## src/rtl/elpis_print_buffer_pkg.sv

```systemverilog
// Shared widths and helpers for the Elpis print capture buffer.
package elpis_print_buffer_pkg;

   localparam int unsigned PRINT_W          = 32;
   localparam int unsigned PRINT_FIFO_DEPTH = 8;
   localparam int unsigned DROP_CNT_W       = 16;

   typedef logic [DROP_CNT_W-1:0] drop_cnt_t;

   function automatic drop_cnt_t sat_inc(input drop_cnt_t v);
      return (v == '1) ? v : v + 1'b1;
   endfunction

endpackage

```

## src/rtl/elpis_sync_fifo.sv

```systemverilog
// Synchronous FIFO holding captured print words; read data is the head entry, unregistered.
module elpis_sync_fifo
   import elpis_print_buffer_pkg::*;
#(
   parameter int unsigned DEPTH  = PRINT_FIFO_DEPTH,
   parameter int unsigned ADDR_W = 3
) (
   input  logic               i_clk,
   input  logic               i_reset,
   input  logic               i_wr,
   input  logic [PRINT_W-1:0] i_wr_data,
   input  logic               i_rd,
   output logic [PRINT_W-1:0] o_rd_data,
   output logic [ADDR_W:0]    o_count,
   output logic               o_full,
   output logic               o_empty
);

   localparam logic [ADDR_W:0] FULL_CNT = DEPTH[ADDR_W:0];

   logic [PRINT_W-1:0] r_mem [DEPTH];
   logic [ADDR_W-1:0]  r_wr_ptr;
   logic [ADDR_W-1:0]  r_rd_ptr;
   logic [ADDR_W:0]    r_count;

   always_ff @(posedge i_clk) begin
      if (i_reset) begin
         r_wr_ptr <= '0;
         r_rd_ptr <= '0;
         r_count  <= '0;
      end else begin
         // Pointers wrap naturally because DEPTH is a power of two.
         if (i_wr) r_wr_ptr <= r_wr_ptr + 1'b1;
         if (i_rd) r_rd_ptr <= r_rd_ptr + 1'b1;
         case ({i_wr, i_rd})
            2'b10:   r_count <= r_count + 1'b1;
            2'b01:   r_count <= r_count - 1'b1;
            default: r_count <= r_count;
         endcase
      end
   end

   always_ff @(posedge i_clk) begin
      if (i_wr) r_mem[r_wr_ptr] <= i_wr_data;
   end

   assign o_rd_data = r_mem[r_rd_ptr];
   assign o_count   = r_count;
   assign o_full    = (r_count == FULL_CNT);
   assign o_empty   = (r_count == '0);

endmodule

```

## src/rtl/elpis_print_buffer.sv

```systemverilog
// Captures Elpis print words into a FIFO for the host to drain via a request/valid handshake;
// captures arriving while full are dropped and counted.
module elpis_print_buffer
   import elpis_print_buffer_pkg::*;
#(
   parameter int unsigned DEPTH           = PRINT_FIFO_DEPTH,
   parameter int unsigned ADDR_W          = 3,
   parameter int unsigned CAPTURE_ON_EDGE = 1
) (
   input  logic                  i_clk,
   input  logic                  i_reset,
   input  logic                  i_print_valid,
   input  logic [PRINT_W-1:0]    i_print_data,
   input  logic                  i_host_rd_req,
   output logic [PRINT_W-1:0]    o_host_rd_data,
   output logic                  o_host_rd_valid,
   output logic [ADDR_W:0]       o_fifo_count,
   output logic                  o_fifo_empty,
   output logic                  o_fifo_full,
   output logic                  o_overflow,
   output logic [DROP_CNT_W-1:0] o_drop_count,
   input  logic                  i_clear_overflow
);

   logic                  r_prev_valid;
   logic [PRINT_W-1:0]    r_host_rd_data;
   logic                  r_host_rd_valid;
   logic                  r_overflow;
   drop_cnt_t             r_drop_count;

   logic                  w_capture;
   logic                  w_rd;
   logic                  w_wr;
   logic                  w_drop;
   logic [PRINT_W-1:0]    w_fifo_rd_data;

   assign w_capture = (CAPTURE_ON_EDGE != 0) ? (i_print_valid & ~r_prev_valid) : i_print_valid;
   // Requests against an empty FIFO are discarded, never queued or bypassed.
   assign w_rd      = i_host_rd_req & ~o_fifo_empty;
   assign w_wr      = w_capture & (~o_fifo_full | w_rd);
   assign w_drop    = w_capture & o_fifo_full & ~w_rd;

   elpis_sync_fifo #(
      .DEPTH  (DEPTH),
      .ADDR_W (ADDR_W)
   ) u_fifo (
      .i_clk     (i_clk),
      .i_reset   (i_reset),
      .i_wr      (w_wr),
      .i_wr_data (i_print_data),
      .i_rd      (w_rd),
      .o_rd_data (w_fifo_rd_data),
      .o_count   (o_fifo_count),
      .o_full    (o_fifo_full),
      .o_empty   (o_fifo_empty)
   );

   always_ff @(posedge i_clk) begin
      if (i_reset) begin
         r_prev_valid    <= 1'b0;
         r_host_rd_data  <= '0;
         r_host_rd_valid <= 1'b0;
         r_overflow      <= 1'b0;
         r_drop_count    <= '0;
      end else begin
         r_prev_valid    <= i_print_valid;
         r_host_rd_valid <= w_rd;
         if (w_rd) r_host_rd_data <= w_fifo_rd_data;
         // A drop coinciding with a clear wins and restarts the count at one.
         if (w_drop) begin
            r_overflow   <= 1'b1;
            r_drop_count <= i_clear_overflow ? drop_cnt_t'(1) : sat_inc(r_drop_count);
         end else if (i_clear_overflow) begin
            r_overflow   <= 1'b0;
            r_drop_count <= '0;
         end
      end
   end

   assign o_host_rd_data  = r_host_rd_data;
   assign o_host_rd_valid = r_host_rd_valid;
   assign o_overflow      = r_overflow;
   assign o_drop_count    = r_drop_count;

endmodule

```

## config.mk

```make
export PLATFORM = asap7
export DESIGN_NAME = elpis_print_buffer
export DESIGN_NICKNAME = d
export VERILOG_FILES = /design/src/rtl/elpis_print_buffer_pkg.sv /design/src/rtl/elpis_sync_fifo.sv /design/src/rtl/elpis_print_buffer.sv
export SDC_FILE = /design/constraint.sdc
export NUM_CORES = 1
export LEC_CHECK = 0
export BUFFER_PORTS_ARGS = -buffer_cell BUFx2_ASAP7_75t_R
export CORE_MARGIN = 1
export CORE_UTILIZATION = 50
export CORNER = BC
export DETAILED_ROUTE_END_ITERATION = 16
export PLACE_DENSITY = 0.69
export SLEW_MARGIN = 20
export SYNTH_ARGS = -nofsm -noshare
export SYNTH_HDL_FRONTEND = slang
export SYNTH_HIERARCHICAL = 1
export SYNTH_MINIMUM_KEEP_SIZE = 0
export SYNTH_SLANG_ARGS = --single-unit
```

## constraint.sdc

```tcl
# times in ps, capacitances in fF
create_clock -name i_clk -period 360 [get_ports i_clk]
set_input_delay 36 -clock i_clk [delete_from_list [all_inputs] [get_ports i_clk]]
set_output_delay 36 -clock i_clk [all_outputs]
set_load 1 [all_outputs]
```

# == Word level (Yosys, flattened, before mapping) ==
# Memory sizes are Yosys's and may differ from the RTL's. A register that Yosys moved wholly into a read port is not among the register bits.
# Index checks and enable logic that the tools add are counted.
# totals
register_bits,29
latch_bits,0
mem_bits_rw,256
mem_bits_ro,0
in_bits,37
output_inout_bits,56
wordCells,41
mem_count,1
# mem_list
name,words,width,read_ports,rd_ports_with_merged_regs,wr,line,text
u_fifo.r_mem,8,32,1,1,1,elpis_sync_fifo.sv:21,logic [PRINT_W-1:0] r_mem [DEPTH];
# op_classes
n_addsub,5
multipliers,0
n_div,0
order_cmp,0
n_eq_ne,5
n_shift,0
mux,9
bitwise_logic,10
n_reduce_logical,4
# op_table
cell,count
$mux 16,4
$add 16x1->16 const B,1
$eq 16x16->1 const B,1
$pmux 4 s2,1
$add 3x1->3 const B,2
$and 1x1->1,5
$add 4x1->4 const B,1
$eq 4x4->1 const B,1
$logic_not 4->1,1
$mux 1,4
$not 1->1,4
$reduce_bool 2->1,2
$sub 4x1->4 const B,1
$eq 2x1->1 const B,1
$eq 2x2->1 const B,1
$ne 2x2->1 const B,1
$reduce_and 2->1,1
$or 1x1->1,1

# == Longest topological paths before layout ==
# Gate-level depths: netlist of run 1.
# depth
ltp_word,7
depth_mapped,13

# == Modules after synthesis ==
# The synthesis of run 1 kept the hierarchy.
# modules_own_cells
mod,instances,cells_per_inst,area_per_inst_um2,seq_area_each_um2
elpis_sync_fifo,1,1400,178.940,78.440
elpis_print_buffer,1,263,33.534,14.872

# == Worst setup path after synthesis of run 1 ==
# No wires, ideal clock.
# synth_path
kind,reg-to-reg
start,"reg u_fifo.r_count[1], in the netlist u_fifo/o_count[1]"
end,"reg u_fifo.r_count[2], in the netlist u_fifo/o_count[2]"
setup_time_ps,15.1
arrival_ps,273.6
required_time_ps,344.9
slack_ps,71.3
path_stages_with_launch,14
path_buffers,2
path_cell_list,DFFHQNx1 AND4x1 INVx1 NAND2x1 BUFx2 AOI21x1 BUFx6f INVx1 AND2x2 FAx1 INVx1 OR3x1 AND3x1 OA21x2
# synth_between
elab_chain_cells,7
elab_cells_between_ends,13
# synth_lines
element,line,text
"start, declared",elpis_sync_fifo.sv:24,logic [ADDR_W:0] r_count;
"start signal, assigned",elpis_sync_fifo.sv:36,2'b10: r_count <= r_count + 1'b1;
"start signal, assigned",elpis_sync_fifo.sv:37,2'b01: r_count <= r_count - 1'b1;
"start signal, assigned",elpis_sync_fifo.sv:38,default: r_count <= r_count;
$logic_not 4->1 (*),elpis_sync_fifo.sv:50,assign o_empty = (r_count == '0);
net o_fifo_empty,elpis_print_buffer.sv:18,"output logic o_fifo_empty,"
$not 1->1 (*),elpis_print_buffer.sv:39,assign w_rd = i_host_rd_req & ~o_fifo_empty;
$and 1x1->1 (*),elpis_print_buffer.sv:39,
$or 1x1->1 (*),elpis_print_buffer.sv:40,assign w_wr = w_capture & (~o_fifo_full | w_rd);
$and 1x1->1 (*),elpis_print_buffer.sv:40,
net w_wr,elpis_print_buffer.sv:33,logic w_wr;
$eq 2x1->1 or $eq 2x2->1 (tied branches),elpis_sync_fifo.sv:35,"case ({i_wr, i_rd})"
$pmux 4 s2 or $reduce_bool 2->1 (tied branches),--,
# Mark *: on every way through the listed nets, which the timed path passes. The rest lies on a longest branch.
# A chain may end at the register's enable or synchronous reset.

# == Worst setup path in the final report of run 1 ==
# layout_path
start,"reg u_fifo.r_count[1], in the netlist u_fifo/o_count[1]"
end,mem u_fifo.r_mem[2][7]
# layout_between
elab_chain_cells,7
elab_cells_between_ends,9
# layout_lines
element,line,text
$logic_not 4->1,elpis_sync_fifo.sv:50,
$not 1->1,elpis_print_buffer.sv:39,
$and 1x1->1,elpis_print_buffer.sv:39,
$or 1x1->1 (*),elpis_print_buffer.sv:40,
$and 1x1->1 (*),elpis_print_buffer.sv:40,
net w_wr,elpis_print_buffer.sv:33,
$mux 1 (*),elpis_sync_fifo.sv:44,if (i_wr) r_mem[r_wr_ptr] <= i_wr_data;
$mux 1 (not written as such) (*),elpis_sync_fifo.sv:44,
"end, declared",elpis_sync_fifo.sv:21,
# Marked as above.

==> flow_summary.json, run 1 <==
{
  "initial_core_util_pct": 50.3,
  "synthCells": 1663,
  "switchingPower_w": 0.00166,
  "cp_max_fo": 24,
  "ios": 93,
  "setup_viol": 0,
  "cts_sinks": 320,
  "drtIter0Drc": 341,
  "sequentialPowerShare_pct": 42.8,
  "status": "completed",
  "clk_pin_slew_worst_paths_ps": 12,
  "synth_comb_area_leader": "compound AO/OA/AOI/OAI gates",
  "hp-class": "input port to flop",
  "worst_pin_slew_ps": 219,
  "cts.repair.resized": 0,
  "syn_area_sq_um": 212,
  "rows": 76,
  "p_clk_share_pct": 19.0,
  "synth-adder-area-share_pct": 0.0961,
  "final_antenna_net_count": 0,
  "dr.pass1.iters": 4,
  "leakagePower_nw": 147,
  "grt_pass1_wl_microns": 7130,
  "synth_nets": 1701,
  "whs_ps": 3.86,
  "drc_errors": 0,
  "synth_cell_types": 37,
  "syn_area_per_cell_sq_um": 0.128,
  "crit_type": "flop to flop",
  "area_growth_pct": 8.50,
  "n_antenna_cell": 0,
  "internal_power_w": 0.00376,
  "place.gp.congestion": 0.567,
  "final_common_cell": "AO21x1",
  "cts-root-buf": "BUFx4",
  "detailedPlacementHpwl_microns": 2780,
  "fillCellCount": 2197,
  "worstPathRequired_ps": 426,
  "first_global_vias": 13115,
  "grt-ovfl-total": 0,
  "dominantRegCellSynth": "DFFHQNx1",
  "hold_viol_final": 0,
  "clock_path_buffers": 3,
  "final_cell_mix": "326 x AO21x1, 318 x DFFHQNx1, 229 x NOR2x1, 199 x BUFx2, 163 x INVx1",
  "relSlewSlack_pct": 31.5,
  "synth_xor_area_share_pct": 0.302,
  "combinationalPowerShare_pct": 38.1,
  "die_y_microns": 22.6,
  "yosysSeqAreaShare_pct": 43.9,
  "ys_seq_elements": 320,
  "die_x_microns": 22.6,
  "max_freq_ghz": 3.35,
  "die_area_sq_um": 511,
  "crit_path_cell_trace": "AND4x1 -> INVx1 -> NAND2x1 -> AOI21x1 -> AND4x2 -> BUFx3 -> NOR2x1 -> AO21x1",
  "startpoint_type": "flop",
  "drive_gt1_share_pct": 28.8,
  "synthSimpleGateAreaFrac_pct": 20.8,
  "postSynth.asyncResetShare_pct": 0,
  "maxCapViolations": 0,
  "layout_worst_path_cycle_share_pct": 82.9,
  "end_kind": "flop",
  "cp_slowest_cell": "AND4x2",
  "vias": 14967,
  "via_per_inst": 7.60,
  "slew_violations": 0,
  "finalSetupTns_ps": 0,
  "core-area_sq_um": 422,
  "cts_hold_buf": 89,
  "wl_microns": 4670,
  "yosys_warnings": 33,
  "grt_max_degree": 129,
  "swShare_pct": 30.6,
  "h-tree-depth": 2,
  "power_density_mw_per_mm2": 23500,
  "cp_data_arrival_time_ps": 365,
  "insertion_delay_ps": 72,
  "synth_compound_area_share_pct": 25.8,
  "rsz0062_at_grt": "false",
  "nNetsFinal": 1832,
  "tritoncts": "done",
  "wl_per_cell_microns": 2.37,
  "cts_buffers": 37,
  "ir_drop_v": 0.0118,
  "grt.total_usage_pct": 10.9,
  "portBuffers": 92,
  "fin_skew_ps": 5.52,
  "post-cts-setup-buffer-count": 0,
  "period_needed_ps": 298,
  "slowest_delay_ps": 62
}
## kinds of logic (layout without fill, tap and decap cells)
kind of cell	Yosys count	in the layout
fa+ha+maj	1	1
compound gates	552	552
xor+xnor	4	4
flops	320	320
simple gates	493	493
buf+inv	293	447
## cell usage after synthesis (39+ instances only)
master / instances / area (sq um)
AND4x1: 44 / 4.49
AO21x1: 326 / 28.5
BUFx2: 79 / 5.76
DFFHQNx1: 320 / 93.3
INVx1: 164 / 7.17
NAND2x1: 107 / 9.36
NOR2x1: 229 / 20.0
OA211x2: 133 / 15.5
OA21x2: 40 / 4.08
OAI21x1: 39 / 4.55
OR2x2: 39 / 3.41
OR3x1: 40 / 3.50
## through the flow
stage | worst slack [ps] | cells | power (W) | area (sq um) | util, %
finish | 61.7 | 1969 | 0.00541 | 231 | 54.6
detailed placement | 68.3 | 1813 | 0.00438 | 215 | 51.0
CTS | 69.5 | 1964 | 0.00541 | 230 | 54.5
floorplan | 71.3 | 1663 | 0.00413 | 212 | -
global placement | 74.5 | 1813 | 0.00437 | 215 | 51.0
global route | 50.7 | 1969 | 0.00558 | 231 | 54.6
## path summary, 6_finish.rpt
check               startpoint            endpoint  slack [ps]  cells after the start
max          u_fifo/o_count[1]  u_fifo/r_mem[2][7]          62                      8
max reg2reg  u_fifo/o_count[1]  u_fifo/r_mem[2][7]          62                      8
min            i_print_data[9]  u_fifo/r_mem[7][9]           4                      4
min reg2reg   o_drop_count[10]    o_drop_count[10]          38                      1
## state kept, by name, summed over array words and instances (netlist names), named ones only
register and cells:
o_host_rd_valid 1, r_prev_valid 1, u_fifo/o_count 4, u_fifo/r_rd_ptr 3, u_fifo/r_wr_ptr 3, u_fifo/r_mem 256, o_overflow 1, o_drop_count 16
o_host_rd_data 32
## per-layer routing
layer  global-route usage [%]  wire, microns  up-vias
M3                       20.5           2060      897
M2                       28.4           2020     8132
M1                          -              -     5843
M5                       1.87             98        0
M4                       2.61            484       95
M6                          0              0        0
M7                          0              0        -
## critical path, delay by kind of cell, from the launching register on
| kind | cells | cell delay (ps) |
|---|---|---|
| AOI/OAI and AO/OA | 2 | 61 |
| DFF | 1 | 46 |
| buffers and inverters | 2 | 45 |
| and+or+nand+nor | 4 | 106 |
## layout make-up
type / count / area (sq um) / area share (%)
multi-input cells: 1050 / 100 / 43.4
inverters: 166 / 7.30 / 3.17
clock inverters: 2 / 0.146 / 0.0632
clock buffers: 60 / 8.34 / 3.62
well taps: 152 / 4.43 / 1.92
flip-flops and latches: 320 / 93.4 / 40.5
repair buffers: 219 / 17.0 / 7.36
## power by group through the flow
stage	sequential [W]	combinational, W	clock, W
final	0.00232	0.00206	0.00103
after global routing	0.00234	0.00216	0.00108
after global placement	0.00236	0.00201	0
after CTS	0.00232	0.00205	0.00104
after detailed placement	0.00236	0.00202	0
after floorplan	0.00233	0.00180	0
Power figures use the tool's default switching activity.
==> run 2, diff against run 1 <==
--- a/config.mk
+++ b/config.mk
@@ -10,7 +10,7 @@
 export CORE_UTILIZATION = 50
 export CORNER = BC
 export DETAILED_ROUTE_END_ITERATION = 16
-export PLACE_DENSITY = 0.69
+export PLACE_DENSITY = 0.72
 export SLEW_MARGIN = 20
 export SYNTH_ARGS = -nofsm -noshare
 export SYNTH_HDL_FRONTEND = slang
==> constraint.sdc (replaced) <==
# times in ps, capacitances in fF
create_clock -name i_clk -period 260 [get_ports i_clk]
set_input_delay 26 -clock i_clk [delete_from_list [all_inputs] [get_ports i_clk]]
set_output_delay 26 -clock i_clk [all_outputs]
set_load 1 [all_outputs]
==> flow_summary.json, run 2 (synthesis gave the netlist of run 1 again) <==
{
  "multiInputGateArea_sq_um": 100,
  "critPathTopFamily": "buffers and inverters",
  "final_antenna_net_count": 0,
  "first_global_vias": 13250,
  "drc_errors": 0,
  "cts-root-buf": "BUFx4",
  "period_needed_ps": 251,
  "largest_register_ffs": 256,
  "power_density_mw_per_mm2": 32600,
  "insertion_delay_ps": 73,
  "cts.repair.resized": 0,
  "m4_usage_pct": 2.11,
  "die_x_microns": 22.6,
  "place.gp.congestion": 0.551,
  "fin_skew_ps": 4.76,
  "die_y_microns": 22.6,
  "rows": 76,
  "relSlewSlack_pct": 67.5,
  "fillCellCount": 2186,
  "regArea_sq_um": 93.4,
  "drive_gt1_share_pct": 30.9,
  "hp-class": "input port to flop",
  "grt.total_usage_pct": 9.90,
  "postLayoutCellArea_sq_um": 236,
  "crit_path_cell_trace": "AND4x1 -> INVx2 -> NAND2x2 -> AOI21x1 -> BUFx3 -> AND4x2 -> BUFx6f -> NOR2x1 -> AO21x1 -> BUFx2",
  "grt_max_degree": 49,
  "wl_microns": 4250,
  "core-area_sq_um": 422,
  "maxCapViolations": 0,
  "final_common_cell": "AO21x1",
  "drtIter0Drc": 328,
  "tritoncts": "done",
  "hold_viol_final": 0,
  "slowest_delay_ps": 47,
  "setup_viol": 0,
  "area_growth_pct": 10.9,
  "top_register": "u_fifo/r_mem",
  "grt_pass1_wl_microns": 6720,
  "max_freq_ghz": 3.98,
  "nNetsFinal": 1877,
  "grt-ovfl-total": 0,
  "initial_core_util_pct": 50.3,
  "cts_sinks": 320,
  "status": "completed",
  "clock_path_buffers": 3,
  "busiest_layer": "M2",
  "worstPathRequired_ps": 326,
  "slew_violations": 0,
  "wl_per_cell_microns": 2.11,
  "cp_max_fo": 32,
  "grt_use_m2_pct": 25.3,
  "cp_data_arrival_time_ps": 317,
  "end_kind": "flop",
  "leakagePower_nw": 152,
  "dr.pass1.iters": 4,
  "vias": 14737,
  "ios": 93,
  "final_cell_mix": "326 x AO21x1, 318 x DFFHQNx1, 234 x BUFx2, 229 x NOR2x1, 161 x INVx1",
  "layout_worst_path_cycle_share_pct": 96.7,
  "path_buf_inv": 4,
  "m3_usage_pct": 19.2,
  "clk_pin_slew_worst_paths_ps": 12,
  "via_per_inst": 7.30,
  "rsz0062_at_grt": "false",
  "detailedPlacementHpwl_microns": 2720,
  "n_antenna_cell": 0,
  "cp_slowest_cell": "DFFHQNx1",
  "die_area_sq_um": 511,
  "placed_area_sq_um": 217,
  "worst_pin_slew_ps": 104,
  "portBuffers": 92,
  "h-tree-depth": 2,
  "ir_drop_v": 0.0148,
  "final_util_pct": 55.8,
  "cts_buffers": 38,
  "startpoint_type": "flop",
  "crit_type": "flop to flop"
}
[run 2: worst register-to-register path, stage by stage, from the launching register on]
cell and delay (ps):
DFFHQNx1 47, AND4x1 20, INVx2 10, NAND2x2 9, AOI21x1 26, BUFx3 26, AND4x2 30, BUFx6f 26
NOR2x1 22, AO21x1 17, BUFx2 13
[run 2: layer usage]
metal | vias up | share of wire [%] | routed length, microns
M7 | - | 0 | 0
M1 | 5937 | - | -
M4 | 81 | 10 | 438
M2 | 7949 | 42 | 1780
M3 | 770 | 46 | 1950
M5 | 0 | 1.9 | 82
M6 | 0 | 0 | 0
[run 2: what timing repair did]
action	CTS	global route
setup buffers	0	2
hold buffers	124	3
hold endpoints to repair	271	10
endpoints found under the setup margin	0	4
[run 2: power by group]
group,switching [W],leakage (nW),internal [W]
Sequential,0.000382,47.1,0.00282
Combinational,0.00127,97.3,0.00166
Clock,0.000667,7.75,0.000868
[run 2: through the flow]
stage          worst slack [ps]  total power, W  hold slack (ps)  std cells  TNS (ps)
2_1_floorplan            -0.407         0.00573             20.7       1663    -0.407
3_3_place_gp               21.1         0.00606             37.4       1822         0
3_5_place_dp               16.7         0.00608             37.8       1822         0
4_1_cts                    4.55         0.00768           0.0278       2013         0
5_1_grt                    2.83         0.00792            0.175       2018         0
6_report                   8.64         0.00767             3.50       2018         0
[run 2: layout make-up]
type / instances / area share, %
clock inverter: 1 / 0.0433
timing repair buffer: 263 / 8.90
multi-input combinational: 1050 / 42.5
clock buffer: 66 / 3.95
tap: 152 / 1.88
sequential: 320 / 39.6
inverter: 166 / 3.12
[run 2: path summary, 6_finish.rpt]
check | start | slack [ps] | end | cells past startpoint
worst min register to register | o_drop_count[10] | 39 | o_drop_count[10] | 1
worst min-delay path | i_print_data[30] | 3 | u_fifo/r_mem[0][30] | 4
worst max-delay path | u_fifo/o_count[1] | 9 | u_fifo/r_mem[4][9] | 10
worst max register to register | u_fifo/o_count[1] | 9 | u_fifo/r_mem[4][9] | 10
==> run 3, diff against run 2 <==
--- a/config.mk
+++ b/config.mk
@@ -9,6 +9,7 @@
 export CORE_MARGIN = 1
 export CORE_UTILIZATION = 50
 export CORNER = BC
+export CTS_BUF_LIST = BUFx8_ASAP7_75t_R
 export DETAILED_ROUTE_END_ITERATION = 16
 export PLACE_DENSITY = 0.72
 export SLEW_MARGIN = 20
==> flow_summary.json, run 3 (synthesis gave the netlist of run 1 again) <==
{
  "status": "completed",
  "wl_per_cell_microns": 2.21,
  "cts_hold_buf": 88,
  "final_cell_mix": "326 x AO21x1, 318 x DFFHQNx1, 229 x NOR2x1, 182 x BUFx2, 176 x INVx1",
  "vias": 14823,
  "worst_pin_slew_ps": 107,
  "rows": 76,
  "fillCellCount": 2173,
  "period_needed_ps": 246,
  "startpoint_type": "flop",
  "die_y_microns": 22.6,
  "layout_worst_path_cycle_share_pct": 94.8,
  "whs_ps": 1.66,
  "area_growth_pct": 9.56,
  "portBuffers": 92,
  "first_global_vias": 13189,
  "wl_microns": 4370,
  "grt.total_usage_pct": 10.2,
  "setup_viol": 0,
  "drive_gt1_share_pct": 28.6,
  "detailedPlacementHpwl_microns": 2720,
  "maxCapViolations": 0,
  "grt-ovfl-total": 0,
  "placedCellCount": 1822,
  "largest_register_ffs": 256,
  "end_kind": "flop",
  "cts-root-buf": "BUFx8",
  "die_x_microns": 22.6,
  "cp_data_arrival_time_ps": 305,
  "nNetsFinal": 1838,
  "post-cts-setup-buffer-count": 0,
  "cts_sinks": 320,
  "drtIter0Drc": 310,
  "fin_skew_ps": 4.85,
  "leakagePower_nw": 150,
  "cp_max_fo": 42,
  "top_register": "u_fifo/r_mem",
  "cts_buffers": 38,
  "place.gp.congestion": 0.551,
  "relSlewSlack_pct": 66.6,
  "via_per_inst": 7.49,
  "crit_type": "flop to flop",
  "final_common_cell": "AO21x1",
  "highest_layer": "M6",
  "initial_core_util_pct": 50.3,
  "grt_max_degree": 49,
  "grt_pass1_wl_microns": 6810,
  "ios": 93,
  "n_antenna_cell": 0,
  "final_antenna_net_count": 0,
  "dr_wl_m3_microns": 1980,
  "clk_pin_slew_worst_paths_ps": 13,
  "fin_cells": 1979,
  "die_area_sq_um": 511,
  "insertion_delay_ps": 64,
  "rsz0062_at_grt": "false",
  "ir_drop_v": 0.0147,
  "dr.pass1.iters": 4,
  "worstPathRequired_ps": 318,
  "power_density_mw_per_mm2": 32600,
  "h-tree-depth": 2,
  "tritoncts": "done",
  "cts.repair.resized": 0,
  "wl_m4_microns": 465,
  "hold_viol_final": 0,
  "wl_m2_microns": 1840,
  "max_freq_ghz": 4.06,
  "clock_path_buffers": 3,
  "slew_violations": 0,
  "drc_errors": 0,
  "hp-class": "input port to flop",
  "core-area_sq_um": 422
}
-- run 3: layer usage --
layer	vias up	global-route usage (%)
M1	5859	-
M2	8037	26.1
M3	833	19.4
M4	92	2.31
M5	2	1.82
M6	0	0
M7	-	0
-- run 3: final cells by class --
cell class / count / area, sq um / area share, %
Sequential cell: 320 / 93.4 / 40.1
Inverter: 166 / 7.35 / 3.16
Multi-Input combinational cell: 1050 / 100 / 43.0
Clock buffer: 49 / 8.57 / 3.68
Clock inverter: 18 / 0.875 / 0.376
Tap cell: 152 / 4.43 / 1.90
Timing Repair Buffer: 224 / 18.1 / 7.78
-- run 3: path summary, 6_finish.rpt --
kind,startpoint,to,slack [ps],cells past startpoint
hold / removal,i_print_data[0],u_fifo/r_mem[7][0],2,4
setup reg to reg,u_fifo/o_count[1],u_fifo/r_mem[6][7],14,9
hold reg to reg,o_drop_count[10],o_drop_count[10],38,1
setup / recovery,u_fifo/o_count[1],u_fifo/r_mem[6][7],14,9
-- run 3: worst max-delay path, stage by stage (launching register included) --
cell      delay (ps)
DFFHQNx1          47
AND4x1            20
INVx2             10
NAND2x2            8
AOI21x1           30
BUFx3             25
AND4x2            28
BUFx6f            28
NOR2x1            13
AO21x1            17
-- run 3: per-stage QoR --
step / setup WS [ps] / instance area (sq um) / power, W / util [%] / setup TNS, ps
detailed placement: 16.7 / 217 / 0.00608 / 51.3 / 0
global route: 6.85 / 233 / 0.00784 / 55.1 / 0
global placement: 21.1 / 217 / 0.00606 / 51.3 / 0
CTS: 17.6 / 233 / 0.00761 / 55.1 / 0
finish: 13.6 / 233 / 0.00760 / 55.1 / 0
floorplan: -0.407 / 213 / 0.00573 / - / -0.407
-- run 3: power by group --
part           switching, W  leakage, nW  internal [W]
combinational       0.00126         95.2       0.00161
clock              0.000672         7.85      0.000865
sequential         0.000382         47.1       0.00282
